==> src/rtl/spu_pkg.sv <==
// Shared definitions for the SPU softmax job scheduler: FSM encoding, error codes
// and the packed command-descriptor layout.
package spu_pkg;

  typedef enum logic [2:0] {
    ST_IDLE  = 3'd0,
    ST_START = 3'd1,
    ST_RUN   = 3'd2,
    ST_DONE  = 3'd3,
    ST_DRAIN = 3'd4
  } sm_state_e;

  localparam logic [1:0] SM_ERR_OK      = 2'd0;
  localparam logic [1:0] SM_ERR_ILLEGAL = 2'd1;
  localparam logic [1:0] SM_ERR_TIMEOUT = 2'd2;

  localparam int SHIFT_IN_W      = 4;
  localparam int EXP_SHIFT_W     = 5;
  localparam int SHIFT_OUT_W     = 4;
  localparam int NUM_ADDR_FIELDS = 6;

  // Descriptor packing, LSB first: matrix_y, matrix_x, im_base, om_base,
  // ifm_align, ofm_align, shift_input, exp_shift_output, shift_output, tag.
  function automatic int desc_width(input int addr_w, input int tag_w);
    return NUM_ADDR_FIELDS * addr_w + SHIFT_IN_W + EXP_SHIFT_W + SHIFT_OUT_W + tag_w;
  endfunction

endpackage

==> src/rtl/spu_cmd_fifo.sv <==
// Synchronous FIFO with flush and occupancy count. Flush wins over a same-cycle
// push or pop; head data is presented combinationally on rdata.
module spu_cmd_fifo #(
  parameter int WIDTH = 8,
  parameter int DEPTH = 4
) (
  input  logic                     clk,
  input  logic                     rst,
  input  logic                     push,
  input  logic                     pop,
  input  logic                     flush,
  input  logic [WIDTH-1:0]         wdata,
  output logic [WIDTH-1:0]         rdata,
  output logic [$clog2(DEPTH):0]   count,
  output logic                     full,
  output logic                     empty
);

  localparam int AW = $clog2(DEPTH);
  localparam int CW = AW + 1;

  logic [WIDTH-1:0] mem [DEPTH];
  logic [AW-1:0]    wr_ptr;
  logic [AW-1:0]    rd_ptr;
  logic             do_push;
  logic             do_pop;

  assign full    = (count == CW'(DEPTH));
  assign empty   = (count == '0);
  assign do_push = push && !full && !flush;
  assign do_pop  = pop && !empty && !flush;
  assign rdata   = mem[rd_ptr];

  always_ff @(posedge clk or posedge rst) begin
    if (rst) begin
      wr_ptr <= '0;
      rd_ptr <= '0;
      count  <= '0;
    end else if (flush) begin
      wr_ptr <= '0;
      rd_ptr <= '0;
      count  <= '0;
    end else begin
      if (do_push) wr_ptr <= wr_ptr + 1'b1;
      if (do_pop)  rd_ptr <= rd_ptr + 1'b1;
      if (do_push && !do_pop)      count <= count + 1'b1;
      else if (do_pop && !do_push) count <= count - 1'b1;
    end
  end

  always_ff @(posedge clk) begin
    if (do_push) mem[wr_ptr] <= wdata;
  end

endmodule

==> src/rtl/spu_sm_sched.sv <==
// Softmax job scheduler: queues descriptors, launches the engine one job at a
// time with a start pulse and reports one completion per job (tag + error).
module spu_sm_sched
  import spu_pkg::*;
#(
  parameter int ADDR_WIDTH = 12,
  parameter int DEPTH      = 4,
  parameter int TAG_WIDTH  = 4,
  parameter int TIMEOUT_W  = 16
) (
  input  logic                    core_clk,
  input  logic                    rst,
  input  logic                    cmd_valid,
  output logic                    cmd_ready,
  input  logic [ADDR_WIDTH-1:0]   cmd_matrix_y,
  input  logic [ADDR_WIDTH-1:0]   cmd_matrix_x,
  input  logic [ADDR_WIDTH-1:0]   cmd_im_base,
  input  logic [ADDR_WIDTH-1:0]   cmd_om_base,
  input  logic [ADDR_WIDTH-1:0]   cmd_ifm_align,
  input  logic [ADDR_WIDTH-1:0]   cmd_ofm_align,
  input  logic [3:0]              cmd_shift_input,
  input  logic [4:0]              cmd_exp_shift_output,
  input  logic [3:0]              cmd_shift_output,
  input  logic [TAG_WIDTH-1:0]    cmd_tag,
  input  logic [TIMEOUT_W-1:0]    timeout_limit,
  input  logic                    abort,
  output logic                    sm_start,
  input  logic                    sm_end,
  output logic [ADDR_WIDTH-1:0]   spu_matrix_y,
  output logic [ADDR_WIDTH-1:0]   spu_matrix_x,
  output logic [ADDR_WIDTH-1:0]   im_base_addr,
  output logic [ADDR_WIDTH-1:0]   om_base_addr,
  output logic [ADDR_WIDTH-1:0]   ifm_addr_align,
  output logic [ADDR_WIDTH-1:0]   ofm_addr_align,
  output logic [3:0]              sm_shift_input,
  output logic [4:0]              sm_exp_shift_output,
  output logic [3:0]              sm_shift_output,
  output logic                    done_valid,
  output logic [TAG_WIDTH-1:0]    done_tag,
  output logic [1:0]              done_err,
  output logic                    busy,
  output logic [$clog2(DEPTH):0]  q_count
);

  localparam int DW = desc_width(ADDR_WIDTH, TAG_WIDTH);

  logic [DW-1:0]         fifo_wdata;
  logic [DW-1:0]         fifo_rdata;
  logic                  fifo_full;
  logic                  fifo_empty;
  logic                  fifo_push;
  logic                  fifo_pop;

  logic [ADDR_WIDTH-1:0] h_y, h_x, h_ib, h_ob, h_ia, h_oa;
  logic [3:0]            h_si;
  logic [4:0]            h_es;
  logic [3:0]            h_so;
  logic [TAG_WIDTH-1:0]  h_tag;
  logic                  head_illegal;
  logic                  timeout_hit;

  sm_state_e             state;
  logic [TIMEOUT_W-1:0]  run_cnt;
  logic [TAG_WIDTH-1:0]  job_tag;

  assign fifo_wdata = {cmd_tag, cmd_shift_output, cmd_exp_shift_output, cmd_shift_input,
                       cmd_ofm_align, cmd_ifm_align, cmd_om_base, cmd_im_base,
                       cmd_matrix_x, cmd_matrix_y};
  assign {h_tag, h_so, h_es, h_si, h_oa, h_ia, h_ob, h_ib, h_x, h_y} = fifo_rdata;

  // Reset holds cmd_ready low even though the FIFO is empty at that point.
  assign cmd_ready    = !rst && !fifo_full;
  assign fifo_push    = cmd_valid && cmd_ready && !abort;
  assign fifo_pop     = (state == ST_IDLE) && !fifo_empty && !abort;
  assign head_illegal = (h_y == '0) || (h_x == '0) || (h_x[1:0] != 2'b00);
  assign timeout_hit  = (timeout_limit != '0) && (run_cnt == timeout_limit - 1'b1);
  assign busy         = (state != ST_IDLE) || !fifo_empty;

  spu_cmd_fifo #(
    .WIDTH (DW),
    .DEPTH (DEPTH)
  ) u_cmd_fifo (
    .clk   (core_clk),
    .rst   (rst),
    .push  (fifo_push),
    .pop   (fifo_pop),
    .flush (abort),
    .wdata (fifo_wdata),
    .rdata (fifo_rdata),
    .count (q_count),
    .full  (fifo_full),
    .empty (fifo_empty)
  );

  always_ff @(posedge core_clk or posedge rst) begin
    if (rst) begin
      state               <= ST_IDLE;
      run_cnt             <= '0;
      job_tag             <= '0;
      sm_start            <= 1'b0;
      done_valid          <= 1'b0;
      done_tag            <= '0;
      done_err            <= SM_ERR_OK;
      spu_matrix_y        <= '0;
      spu_matrix_x        <= '0;
      im_base_addr        <= '0;
      om_base_addr        <= '0;
      ifm_addr_align      <= '0;
      ofm_addr_align      <= '0;
      sm_shift_input      <= '0;
      sm_exp_shift_output <= '0;
      sm_shift_output     <= '0;
    end else begin
      sm_start   <= 1'b0;
      done_valid <= 1'b0;
      case (state)
        ST_IDLE: begin
          if (fifo_pop) begin
            spu_matrix_y        <= h_y;
            spu_matrix_x        <= h_x;
            im_base_addr        <= h_ib;
            om_base_addr        <= h_ob;
            ifm_addr_align      <= h_ia;
            ofm_addr_align      <= h_oa;
            sm_shift_input      <= h_si;
            sm_exp_shift_output <= h_es;
            sm_shift_output     <= h_so;
            job_tag             <= h_tag;
            if (head_illegal) begin
              state      <= ST_DONE;
              done_valid <= 1'b1;
              done_tag   <= h_tag;
              done_err   <= SM_ERR_ILLEGAL;
            end else begin
              state    <= ST_START;
              sm_start <= 1'b1;
            end
          end
        end
        ST_START: begin
          run_cnt <= '0;
          state   <= ST_RUN;
        end
        // A completion landing in the timeout cycle counts as success.
        ST_RUN: begin
          if (sm_end || timeout_hit) begin
            state      <= ST_DONE;
            done_valid <= 1'b1;
            done_tag   <= job_tag;
            done_err   <= sm_end ? SM_ERR_OK : SM_ERR_TIMEOUT;
          end else begin
            run_cnt <= run_cnt + 1'b1;
          end
        end
        ST_DONE: begin
          state <= (done_err == SM_ERR_TIMEOUT) ? ST_DRAIN : ST_IDLE;
        end
        ST_DRAIN: begin
          if (abort || sm_end) state <= ST_IDLE;
        end
        default: state <= ST_IDLE;
      endcase
    end
  end

endmodule

==> config.mk <==
export PLATFORM = ihp-sg13g2
export DESIGN_NAME = spu_sm_sched
export DESIGN_NICKNAME = d
export VERILOG_FILES = /design/src/rtl/spu_pkg.sv /design/src/rtl/spu_cmd_fifo.sv /design/src/rtl/spu_sm_sched.sv
export SDC_FILE = /design/constraint.sdc
export NUM_CORES = 1
export LEC_CHECK = 0
export ABC_AREA = 1
export BUFFER_PORTS_ARGS = -buffer_cell sg13g2_buf_2
export CORE_ASPECT_RATIO = 0.8
export CORE_UTILIZATION = 38
export CTS_BUF_LIST = sg13g2_buf_4
export DETAILED_ROUTE_END_ITERATION = 8
export PLACE_DENSITY_LB_ADDON = 0.3
export SLEW_MARGIN = 20
export SYNTH_ARGS = -nofsm -noshare
export SYNTH_HDL_FRONTEND = slang
export SYNTH_SLANG_ARGS = --single-unit
export TNS_END_PERCENT = 10
==> constraint.sdc <==
create_clock -name core_clk -period 7.3 [get_ports core_clk]
set_clock_uncertainty 0.15 [all_clocks]
set_input_delay 1.095 -clock core_clk [delete_from_list [all_inputs] [get_ports core_clk]]
set_output_delay 1.095 -clock core_clk [all_outputs]
set_load 0.02 [all_outputs]
==> results.sh, run 1 <==
export IMPL_failed_checks="max-fanout violations"
export IMPL_avgSynthCellArea_um2=16.5
export IMPL_routabilityCongestion=0.463
export IMPL_rr_worst_depth=16
export IMPL_cts_buffers=104
export IMPL_max_fanout_violation_count=1
export IMPL_outcome="complete, but fails checks"
export IMPL_floorplan_initialDensity_pct=38.4
export IMPL_grt_start_max_net_pins=17
export IMPL_syn_cell_area_um2=40000
export IMPL_final_period_utilization_pct=41.3
export IMPL_port_buffers=207
export IMPL_post_route_cell_area_um2=46600
export IMPL_postCtsSetupRepairBufs=0
export IMPL_vias=17862
export IMPL_holdCritPathClass="reg -> reg"
export IMPL_report_final_setup_viol=0
export IMPL_postSynth_topFlopCell="sg13g2_dfrbpq_1"
export IMPL_detailedPlacementHpwl_um=61500
export IMPL_power_internal_mw=5.85
export IMPL_dieArea_um2=129000
export IMPL_cts_resized=0
export IMPL_syn_instance_count=2433
export IMPL_first_global_vias=18336
export IMPL_grt_remaining_overflow=0
export IMPL_routed_via_density=5.55
export IMPL_metal3_wirelength_um=33100
export IMPL_required_time_of_the_worst_setup_path_ns=7.56
export IMPL_insertion_delay_ns=0.52
export IMPL_post_synth_num_cell_types=28
export IMPL_wl_per_cell_um=24.5
export IMPL_max_freq_ghz=0.332
export IMPL_syn2layout_area_growth_pct=16.5
export IMPL_hold_viol=0
export IMPL_fill_cells=6386
export IMPL_worst_slew_pin_transition_ns=0.679
export IMPL_hold_depth=2
export IMPL_first_pass_grt_wire_length_um=123000
export IMPL_synth_top_cell_area_share_pct=58.6
export IMPL_detail_route_wirelength_um=78700
export IMPL_share_clk_of_total_power_pct=15.8
export IMPL_crit_path_end_kind="register"
export IMPL_die_h_um=325
export IMPL_ir_worst_vdd_mv=3.45
export IMPL_max_clock_path_buffers=3
export IMPL_antenna_cells_inserted=0
export IMPL_cts_hold_fix_buffers=0
export IMPL_wl_metal2_um=44100
export IMPL_cts_root_buf="sg13g2_buf_4"
export IMPL_sequentialPowerShare_pct=61.6
export IMPL_critical_path_startpoint_type="primary input"
export IMPL_final_antenna_net_count=0
export IMPL_drv_slew=0
export IMPL_worstSetupPathType="in -> reg"
export IMPL_clock_sinks=479
export IMPL_well_tap_count=0
export IMPL_ys_top_cells_by_area="sg13g2_dfrbpq_1 59%, sg13g2_o21ai_1 13%, sg13g2_nand2_1 9.2%"
export IMPL_cts_tree="built"
export IMPL_layout_min_cycle_time_ns=3.01
export IMPL_core_rowCount=76
export IMPL_arrival_ns=3.27
export IMPL_max_slew_margin_pct=72.9
export IMPL_net_switching_power_of_the_design_mw=2.02
export IMPL_floorplan_io_pins=208
export IMPL_totalNegativeSetupSlack_ns=0
export IMPL_yosys_warnings=1
export IMPL_place_area_um2=44700
export IMPL_num_nets_final=3278
export IMPL_postLayoutCoreUtil_pct=44.8
export IMPL_post_route_drc_violation_count=0
export IMPL_core_area_um2=104000
export IMPL_yosys_top_cells_count="572 x sg13g2_o21ai_1, 508 x sg13g2_nand2_1, 479 x sg13g2_dfrbpq_1"
export IMPL_drt_pass1_iterations=5
export IMPL_rsz0062_at_grt="no"
export IMPL_r2r_setup_slk_ns=4.38
export IMPL_track_usage_pct=7.86
export IMPL_p_leak_nw=3760
export IMPL_final_layout_size_suffix_gt1_share_pct=11.7
export IMPL_crit_path_max_fanout=8
export IMPL_routed_wl_metal4_um=1520
export IMPL_die_x_um=398
export IMPL_seq_area_frac_synth_pct=58.6
export IMPL_sw_frac_of_total_pct=25.6
export IMPL_synth_largest_area_cell="sg13g2_dfrbpq_1"
export IMPL_drt_initial_drc_count=764
export IMPL_maxCapViolations=0
export IMPL_pwr_density_cell_nw_per_um2=169
export IMPL_synth_most_common_cell="sg13g2_o21ai_1"
export IMPL_clk_transition_reported_paths_ns=0.04
export IMPL_comb_power_share_pct=22.7
export IMPL_initial_antenna_violation_count=0
export IMPL_ffs_latches_synth=479
export IMPL_cts_htree_levels=4
[flip-flops by register name, indices dropped and copies added (netlist names), 4 cells and up]
| signal | flops |
|---|---|
| job_tag | 4 |
| sm_shift_output | 4 |
| u_cmd_fifo.mem | 356 |
| spu_matrix_y | 12 |
| spu_matrix_x | 12 |
| ifm_addr_align | 12 |
| run_cnt | 16 |
| sm_exp_shift_output | 5 |
| ofm_addr_align | 12 |
| om_base_addr | 12 |
| done_tag | 4 |
| im_base_addr | 12 |
| sm_shift_input | 4 |
[per-layer routing]
layer,part of all wire [%],GRT usage [%]
Metal4,1.9,0.0843
Metal5,0.0013,0
Metal3,42,12.1
Metal2,56,20.1
[critical path, cell delays in order]
cell and delay, ns:
sg13g2_buf_2 0.07, sg13g2_nor2_2 0.08, sg13g2_nand3_1 0.16, sg13g2_nor3_2 0.12, sg13g2_nand3_1 0.24, sg13g2_o21ai_1 0.16, sg13g2_nand2_1 0.08, sg13g2_xnor2_1 0.10
sg13g2_nor2_1 0.08, sg13g2_nand3_1 0.10, sg13g2_nor3_2 0.08, sg13g2_nand3_1 0.16, sg13g2_nand2_2 0.08, sg13g2_nand2_2 0.08, sg13g2_nand2_2 0.07, sg13g2_buf_1 0.13
sg13g2_buf_1 0.24, sg13g2_nand2_2 0.10, sg13g2_nand2_2 0.04
[cell usage in the layout (no fill, tap or decap), types with 10 or more instances in the layout]
| master | instances |
|---|---|
| sg13g2_a21oi_1 | 129 |
| sg13g2_a22oi_1 | 10 |
| sg13g2_buf_1 | 244 |
| sg13g2_buf_2 | 207 |
| sg13g2_buf_4 | 113 |
| sg13g2_dfrbpq_1 | 479 |
| sg13g2_inv_1 | 250 |
| sg13g2_mux2_1 | 66 |
| sg13g2_nand2_1 | 508 |
| sg13g2_nand2_2 | 30 |
| sg13g2_nand3_1 | 57 |
| sg13g2_nor2_1 | 116 |
| sg13g2_nor3_1 | 18 |
| sg13g2_o21ai_1 | 572 |
| sg13g2_tiehi | 356 |
| sg13g2_xnor2_1 | 12 |
[layout make-up]
type | count | area, um^2 | share of cell area (%)
Sequential cell | 479 | 23500 | 50.3
Multi-Input combinational cell | 1557 | 13800 | 29.7
Timing Repair Buffer | 451 | 3650 | 7.83
Tie cell | 356 | 2580 | 5.54
Clock buffer | 113 | 1640 | 3.52
Inverter | 219 | 1200 | 2.56
Clock inverter | 42 | 252 | 0.541
[power groups by stage]
| stage | clock [mW] | combinational [mW] | sequential, mW |
|---|---|---|---|
| floorplan | 0 | 1.13 | 4.94 |
| detailed placement | 0 | 1.80 | 4.90 |
| global route | 1.37 | 2.00 | 4.91 |
| global placement | 0 | 1.76 | 4.89 |
| CTS | 1.26 | 1.80 | 4.86 |
| finish | 1.24 | 1.79 | 4.85 |
[final timing paths]
kind	start	end
hold reg to reg	u_cmd_fifo.mem[0][47]	u_cmd_fifo.mem[0][47]
setup reg to reg	u_cmd_fifo.rd_ptr[1]	done_tag[0]
max in group asynchronous	rst	ifm_addr_align[8]
min in group asynchronous	rst	sm_shift_output[1]
setup / recovery	timeout_limit[0]	run_cnt[2]
hold / removal	u_cmd_fifo.mem[0][47]	u_cmd_fifo.mem[0][47]
[metrics by stage]
| step | instances | worst slack (ns) | hold WS, ns | power (mW) |
|---|---|---|---|---|
| after CTS | 3217 | 4.34 | 0.144 | 7.92 |
| after floorplan | 2788 | 3.74 | 0.118 | 6.07 |
| after detailed placement | 3062 | 3.75 | 0.131 | 6.70 |
| after global routing | 3217 | 4.07 | 0.152 | 8.29 |
| after global placement | 3062 | 3.86 | 0.127 | 6.65 |
| final | 3217 | 4.29 | 0.140 | 7.88 |
[cells by family (layout without fill, tap and decap cells)]
group / count (synthesis) / after routing / share of synthesized area (%)
other: 1 / 356 / 0.0181
xor gates and xnor gates: 14 / 14 / 0.508
muxes: 66 / 66 / 2.99
and+or+nand+nor: 761 / 761 / 14.7
AOI/OAI and AO/OA: 716 / 716 / 16.3
buffers and inverters: 396 / 825 / 6.79
DFF: 479 / 479 / 58.6
Note: power is estimated with default switching activity, not from simulation.
==> inputs of run 2 (changes only) <==
Settings changed: ABC_AREA 1 to 0.
Clock period 7.3 ns to 3.1 ns, I/O delays scaled along.
==> results.sh, run 2 <==
export IMPL_routabilityCongestion=0.468
export IMPL_clock_sinks=479
export IMPL_placedCellCount=1994
export IMPL_grt_remaining_overflow=0
export IMPL_fill_cells=5539
export IMPL_place_area_um2=43400
export IMPL_ffs_latches_synth=479
export IMPL_wl_per_cell_um=32.4
export IMPL_max_stage_delay_ns=0.30
export IMPL_ys_top_cells_by_area="sg13g2_dfrbpq_1 61%, sg13g2_mux2_1 22%, sg13g2_mux4_1 8.8%"
export IMPL_detail_route_wirelength_um=72600
export IMPL_num_nets_final=2298
export IMPL_cts_buffers=101
export IMPL_rr_worst_depth=10
export IMPL_floorplan_io_pins=208
export IMPL_yosys_top_cells_count="479 x sg13g2_dfrbpq_1, 462 x sg13g2_mux2_1, 89 x sg13g2_mux4_1"
export IMPL_timing_critical_path_cells="buf_1 -> buf_2 -> mux4_1 -> nor4_1 -> nand3_1 -> nand3_1 -> nand2_1 -> a221oi_1 -> buf_1 -> mux2_1"
export IMPL_initial_antenna_violation_count=1
export IMPL_crit_slowest_cell="sg13g2_mux4_1"
export IMPL_insertion_delay_ns=0.54
export IMPL_crit_path_end_kind="register"
export IMPL_hold_depth=1
export IMPL_avgSynthCellArea_um2=27.8
export IMPL_core_area_um2=101000
export IMPL_holdCritPathClass="reg -> reg"
export IMPL_detailedPlacementHpwl_um=54400
export IMPL_drt_pass1_iterations=4
export IMPL_layout_top_registers="u_cmd_fifo.mem: 356 flops, run_cnt: 16 flops"
export IMPL_max_clock_path_buffers=3
export IMPL_port_buffers=207
export IMPL_crit_path_start="u_cmd_fifo.rd_ptr[0]"
export IMPL_maxCapViolations=0
export IMPL_grt_start_max_net_pins=17
export IMPL_drv_slew=0
export IMPL_worst_hold_slack_ns=0.168
export IMPL_track_usage_pct=7.54
export IMPL_cts_resized=0
export IMPL_synth_largest_area_cell="sg13g2_dfrbpq_1"
export IMPL_outcome="complete, but fails checks"
export IMPL_dieArea_um2=126000
export IMPL_post_route_drc_violation_count=0
export IMPL_final_layout_size_suffix_gt1_share_pct=16.4
export IMPL_pwr_density_cell_nw_per_um2=416
export IMPL_report_final_setup_viol=0
export IMPL_synth_most_common_cell="sg13g2_dfrbpq_1"
export IMPL_final_period_utilization_pct=78.7
export IMPL_max_freq_ghz=0.410
export IMPL_routed_via_density=5.82
export IMPL_required_time_of_the_worst_setup_path_ns=3.35
export IMPL_cts_hold_fix_buffers=91
export IMPL_hold_path_startpoint="sm_exp_shift_output[4]"
export IMPL_crit_path_max_fanout=6
export IMPL_first_global_vias=14554
export IMPL_r2r_start="u_cmd_fifo.rd_ptr[0]"
export IMPL_failed_checks="max-fanout violations"
export IMPL_cts_tree="built"
export IMPL_routed_wl_metal4_um=641
export IMPL_worstSetupPathType="reg -> reg"
export IMPL_hold_viol=0
export IMPL_arrival_ns=2.69
export IMPL_floorplan_initialDensity_pct=38.3
export IMPL_syn_instance_count=1393
export IMPL_final_antenna_net_count=0
export IMPL_critical_path_startpoint_type="register"
export IMPL_seq_area_frac_synth_pct=60.7
export IMPL_vias=13032
export IMPL_cts_root_buf="sg13g2_buf_4"
export IMPL_clk_transition_reported_paths_ns=0.05
export IMPL_core_rowCount=75
export IMPL_post_synth_num_cell_types=38
export IMPL_drt_initial_drc_count=485
export IMPL_postSynth_topFlopCell="sg13g2_dfrbpq_1"
export IMPL_syn_cell_area_um2=38700
export IMPL_antenna_cells_inserted=0
export IMPL_rsz0062_at_grt="no"
export IMPL_max_fanout_violation_count=1
export IMPL_max_slew_margin_pct=69.5
export IMPL_final_cell_count_no_fill=2241
export IMPL_post_route_cell_area_um2=46800
export IMPL_wl_metal2_um=40900
export IMPL_register_with_the_highest_flop_count="u_cmd_fifo.mem"
export IMPL_final_cell_mix="479 x sg13g2_dfrbpq_1, 462 x sg13g2_mux2_1, 356 x sg13g2_tiehi, 227 x sg13g2_buf_2, 127 x sg13g2_buf_1"
export IMPL_cts_htree_levels=4
export IMPL_first_pass_grt_wire_length_um=110000
export IMPL_postCtsSetupRepairBufs=0
export IMPL_totalNegativeSetupSlack_ns=0
export IMPL_ir_worst_vdd_mv=5.47
export IMPL_yosys_warnings=1
export IMPL_die_x_um=392
export IMPL_layout_min_cycle_time_ns=2.44
export IMPL_well_tap_count=0
export IMPL_synth_top_cell_area_share_pct=60.7
export IMPL_worst_slew_pin_transition_ns=0.764
export IMPL_die_h_um=320
export IMPL_largest_reg_flops=356
export IMPL_metal3_wirelength_um=31100
export IMPL_commonest_non_fill_non_tap_cell_in_the_layout="sg13g2_dfrbpq_1"
export IMPL_p_leak_nw=3690
export IMPL_syn2layout_area_growth_pct=21.0
-- run 2: final timing paths --
path	to	slack, ns
hold / removal	sm_exp_shift_output[4]	0.17
setup reg to reg	done_tag[2]	0.66
min in group asynchronous	ifm_addr_align[5]	0.31
setup / recovery	done_tag[2]	0.66
hold reg to reg	sm_exp_shift_output[4]	0.17
max in group asynchronous	spu_matrix_y[0]	1.79
-- run 2: area by class of cell --
type	instances	area, um^2	area share, %
flip-flops and latches	479	23500	50.1
multi-input cells	774	14100	30.1
repair buffers	454	4650	9.94
tie cells	356	2580	5.52
clock buffers	113	1640	3.51
clock inverters	43	258	0.551
inverters	22	125	0.268
-- run 2: power breakdown --
| part | internal (mW) | total, mW | switching [mW] |
|---|---|---|---|
| Sequential | 11.2 | 12.0 | 0.782 |
| Clock | 1.38 | 2.94 | 1.56 |
| Combinational | 2.68 | 4.53 | 1.85 |
| Total | 15.3 | 19.5 | 4.19 |
-- run 2: worst max-delay path: cells and delay by family, from the launching register on --
kind | cells | cell delay (ns)
and+or+nand+nor | 4 | 0.51
muxes | 2 | 0.51
AOI/OAI and AO/OA | 1 | 0.17
DFF | 1 | 0.29
buffers and inverters | 3 | 0.68
-- run 2: routing by layer --
| layer | part of all wire (%) | GRT usage (%) |
|---|---|---|
| Metal5 | 0.019 | 0 |
| Metal2 | 56 | 18.9 |
| Metal3 | 43 | 11.9 |
| Metal4 | 0.88 | 0 |
-- run 2: per-stage QoR --
step	utilization (%)	setup WS (ns)	power, mW
final	46.3	0.662	19.5
after global placement	43.0	0.607	16.5
after global routing	46.3	0.354	20.3
after detailed placement	43.0	0.558	16.6
after CTS	46.3	0.566	19.6
after floorplan	-	0.172	15.2
-- run 2: kinds of logic (layout without fill, tap and decap cells) --
group | Yosys count | count (layout) | synth area share (%)
muxes | 551 | 551 | 30.4
DFF | 479 | 479 | 60.7
and+or+nand+nor | 152 | 152 | 3.80
buffers and inverters | 139 | 632 | 2.95
AOI/OAI and AO/OA | 49 | 49 | 1.31
xor gates and xnor gates | 22 | 22 | 0.825
other | 1 | 356 | 0.0188
==> inputs of run 3 (changes only) <==
Clock period 3.1 ns to 2.4 ns, I/O delays scaled along.
==> results.sh, run 3 (synthesis results as in run 2) <==
export IMPL_sw_frac_of_total_pct=21.3
export IMPL_outcome="complete, but fails checks"
export IMPL_first_pass_grt_wire_length_um=109000
export IMPL_max_slew_margin_pct=81.7
export IMPL_syn2layout_area_growth_pct=21.5
export IMPL_num_nets_final=2309
export IMPL_floorplan_initialDensity_pct=38.3
export IMPL_maxCapViolations=0
export IMPL_wl_per_cell_um=32.2
export IMPL_comb_power_share_pct=23.2
export IMPL_pwr_density_cell_nw_per_um2=534
export IMPL_postCtsSetupRepairBufs=0
export IMPL_sequentialPowerShare_pct=61.9
export IMPL_crit_path_max_fanout=8
export IMPL_net_switching_power_of_the_design_mw=5.35
export IMPL_metal3_wirelength_um=31300
export IMPL_grt_remaining_overflow=0
export IMPL_track_usage_pct=7.43
export IMPL_worstSetupPathType="reg -> reg"
export IMPL_post_route_drc_violation_count=0
export IMPL_wl_metal2_um=40200
export IMPL_arrival_ns=2.37
export IMPL_cts_tree="built"
export IMPL_final_cell_mix="478 x sg13g2_dfrbpq_1, 462 x sg13g2_mux2_1, 356 x sg13g2_tiehi, 249 x sg13g2_buf_2, 126 x sg13g2_buf_4"
export IMPL_required_time_of_the_worst_setup_path_ns=2.61
export IMPL_layout_min_cycle_time_ns=2.15
export IMPL_max_freq_ghz=0.464
export IMPL_final_antenna_net_count=0
export IMPL_minimum_setup_slack_in_the_final_design_ns=0.247
export IMPL_core_area_um2=101000
export IMPL_dieArea_um2=126000
export IMPL_holdCritPathClass="in -> reg"
export IMPL_routabilityCongestion=0.464
export IMPL_fill_cells=5559
export IMPL_largest_reg_flops=356
export IMPL_routed_via_density=5.75
export IMPL_cts_root_buf="sg13g2_buf_4"
export IMPL_drv_slew=0
export IMPL_totalPowerFinal_mw=25.1
export IMPL_worst_slew_pin_transition_ns=0.459
export IMPL_port_buffers=207
export IMPL_cts_htree_levels=4
export IMPL_cts_buffers=101
export IMPL_grt_start_max_net_pins=17
export IMPL_totalNegativeSetupSlack_ns=0
export IMPL_layout_top_registers="u_cmd_fifo.mem: 356 flops, run_cnt: 16 flops"
export IMPL_detailedPlacementHpwl_um=54600
export IMPL_max_clock_path_buffers=3
export IMPL_vias=12901
export IMPL_commonest_non_fill_non_tap_cell_in_the_layout="sg13g2_dfrbpq_1"
export IMPL_well_tap_count=0
export IMPL_final_period_utilization_pct=89.7
export IMPL_hold_viol=0
export IMPL_insertion_delay_ns=0.49
export IMPL_max_fanout_violation_count=1
export IMPL_final_layout_size_suffix_gt1_share_pct=18.1
export IMPL_report_final_setup_viol=0
export IMPL_first_global_vias=14473
export IMPL_share_clk_of_total_power_pct=14.9
export IMPL_register_with_the_highest_flop_count="u_cmd_fifo.mem"
export IMPL_initial_antenna_violation_count=0
export IMPL_antenna_cells_inserted=0
export IMPL_detail_route_wirelength_um=72300
export IMPL_floorplan_io_pins=208
export IMPL_die_h_um=320
export IMPL_drt_pass1_iterations=4
export IMPL_critical_path_startpoint_type="register"
export IMPL_core_rowCount=75
export IMPL_postLayoutCoreUtil_pct=46.6
export IMPL_drt_initial_drc_count=471
export IMPL_failed_checks="max-fanout violations"
export IMPL_crit_path_end_kind="register"
export IMPL_routed_wl_metal4_um=798
export IMPL_ir_worst_vdd_mv=10.8
export IMPL_dp_slack_ns=0.0456
export IMPL_die_x_um=392
export IMPL_power_internal_mw=19.8
export IMPL_clock_sinks=479
export IMPL_clk_transition_reported_paths_ns=0.05
export IMPL_rsz0062_at_grt="no"
export IMPL_p_leak_nw=3670
## run 3: what timing repair did
action,CTS,global route
hold endpoints to repair,359,9
endpoints found under the setup margin,0,4
hold buffers,90,2
resized for setup,0,2
## run 3: worst max-delay path: stages (launching register included)
cell	delay, ns
sg13g2_dfrbpq_2	0.26
sg13g2_buf_4	0.17
sg13g2_buf_4	0.17
sg13g2_mux4_1	0.26
sg13g2_nor4_1	0.17
sg13g2_nand3_1	0.12
sg13g2_nand3_1	0.11
sg13g2_nand2_1	0.12
sg13g2_a221oi_1	0.14
sg13g2_buf_2	0.17
sg13g2_mux2_1	0.19
## run 3: layout make-up
type	count	area (um^2)	area share, %
clock inverter	36	230	0.490
timing repair buffer	465	4900	10.4
inverter	22	127	0.270
tie	356	2580	5.49
clock buffer	113	1640	3.49
sequential	479	23500	49.9
multi-input combinational	774	14100	29.9
## run 3: power by group through the flow
stage / Clock [mW] / Combinational, mW / Sequential, mW
floorplan: 0 / 3.99 / 15.6
global placement: 0 / 5.72 / 15.7
detailed placement: 0 / 5.77 / 15.7
CTS: 3.82 / 5.90 / 15.6
global route: 4.16 / 6.29 / 15.8
finish: 3.75 / 5.82 / 15.5
## run 3: final timing paths
kind | startpoint | endpoint | slack [ns] | cells past startpoint
max | u_cmd_fifo.rd_ptr[0] | done_tag[1] | 0.25 | 10
min | cmd_valid | u_cmd_fifo.count[0] | 0.08 | 4
max reg2reg | u_cmd_fifo.rd_ptr[0] | done_tag[1] | 0.25 | 10
min reg2reg | ifm_addr_align[9] | ifm_addr_align[9] | 0.17 | 1
max in group asynchronous | rst | spu_matrix_y[7] | 0.87 | 6
min in group asynchronous | rst | spu_matrix_x[7] | 0.43 | 3
## run 3: metal layers
layer	global-route usage (%)	part of all wire, %	up-vias
Metal5	0	0	-
Metal4	0.0371	1.1	0
Metal3	12.0	43	85
Metal2	18.3	56	5938
Metal1	-	-	6878
## run 3: per-stage QoR
step                      std cells  hold slack, ns  area (um^2)
after floorplan                1748           0.148        41300
after global placement         2004           0.158        43600
after detailed placement       2004           0.159        43600
after CTS                      2243         0.00482        47000
after global routing           2245          0.0193        47000
final                          2245          0.0841        47000
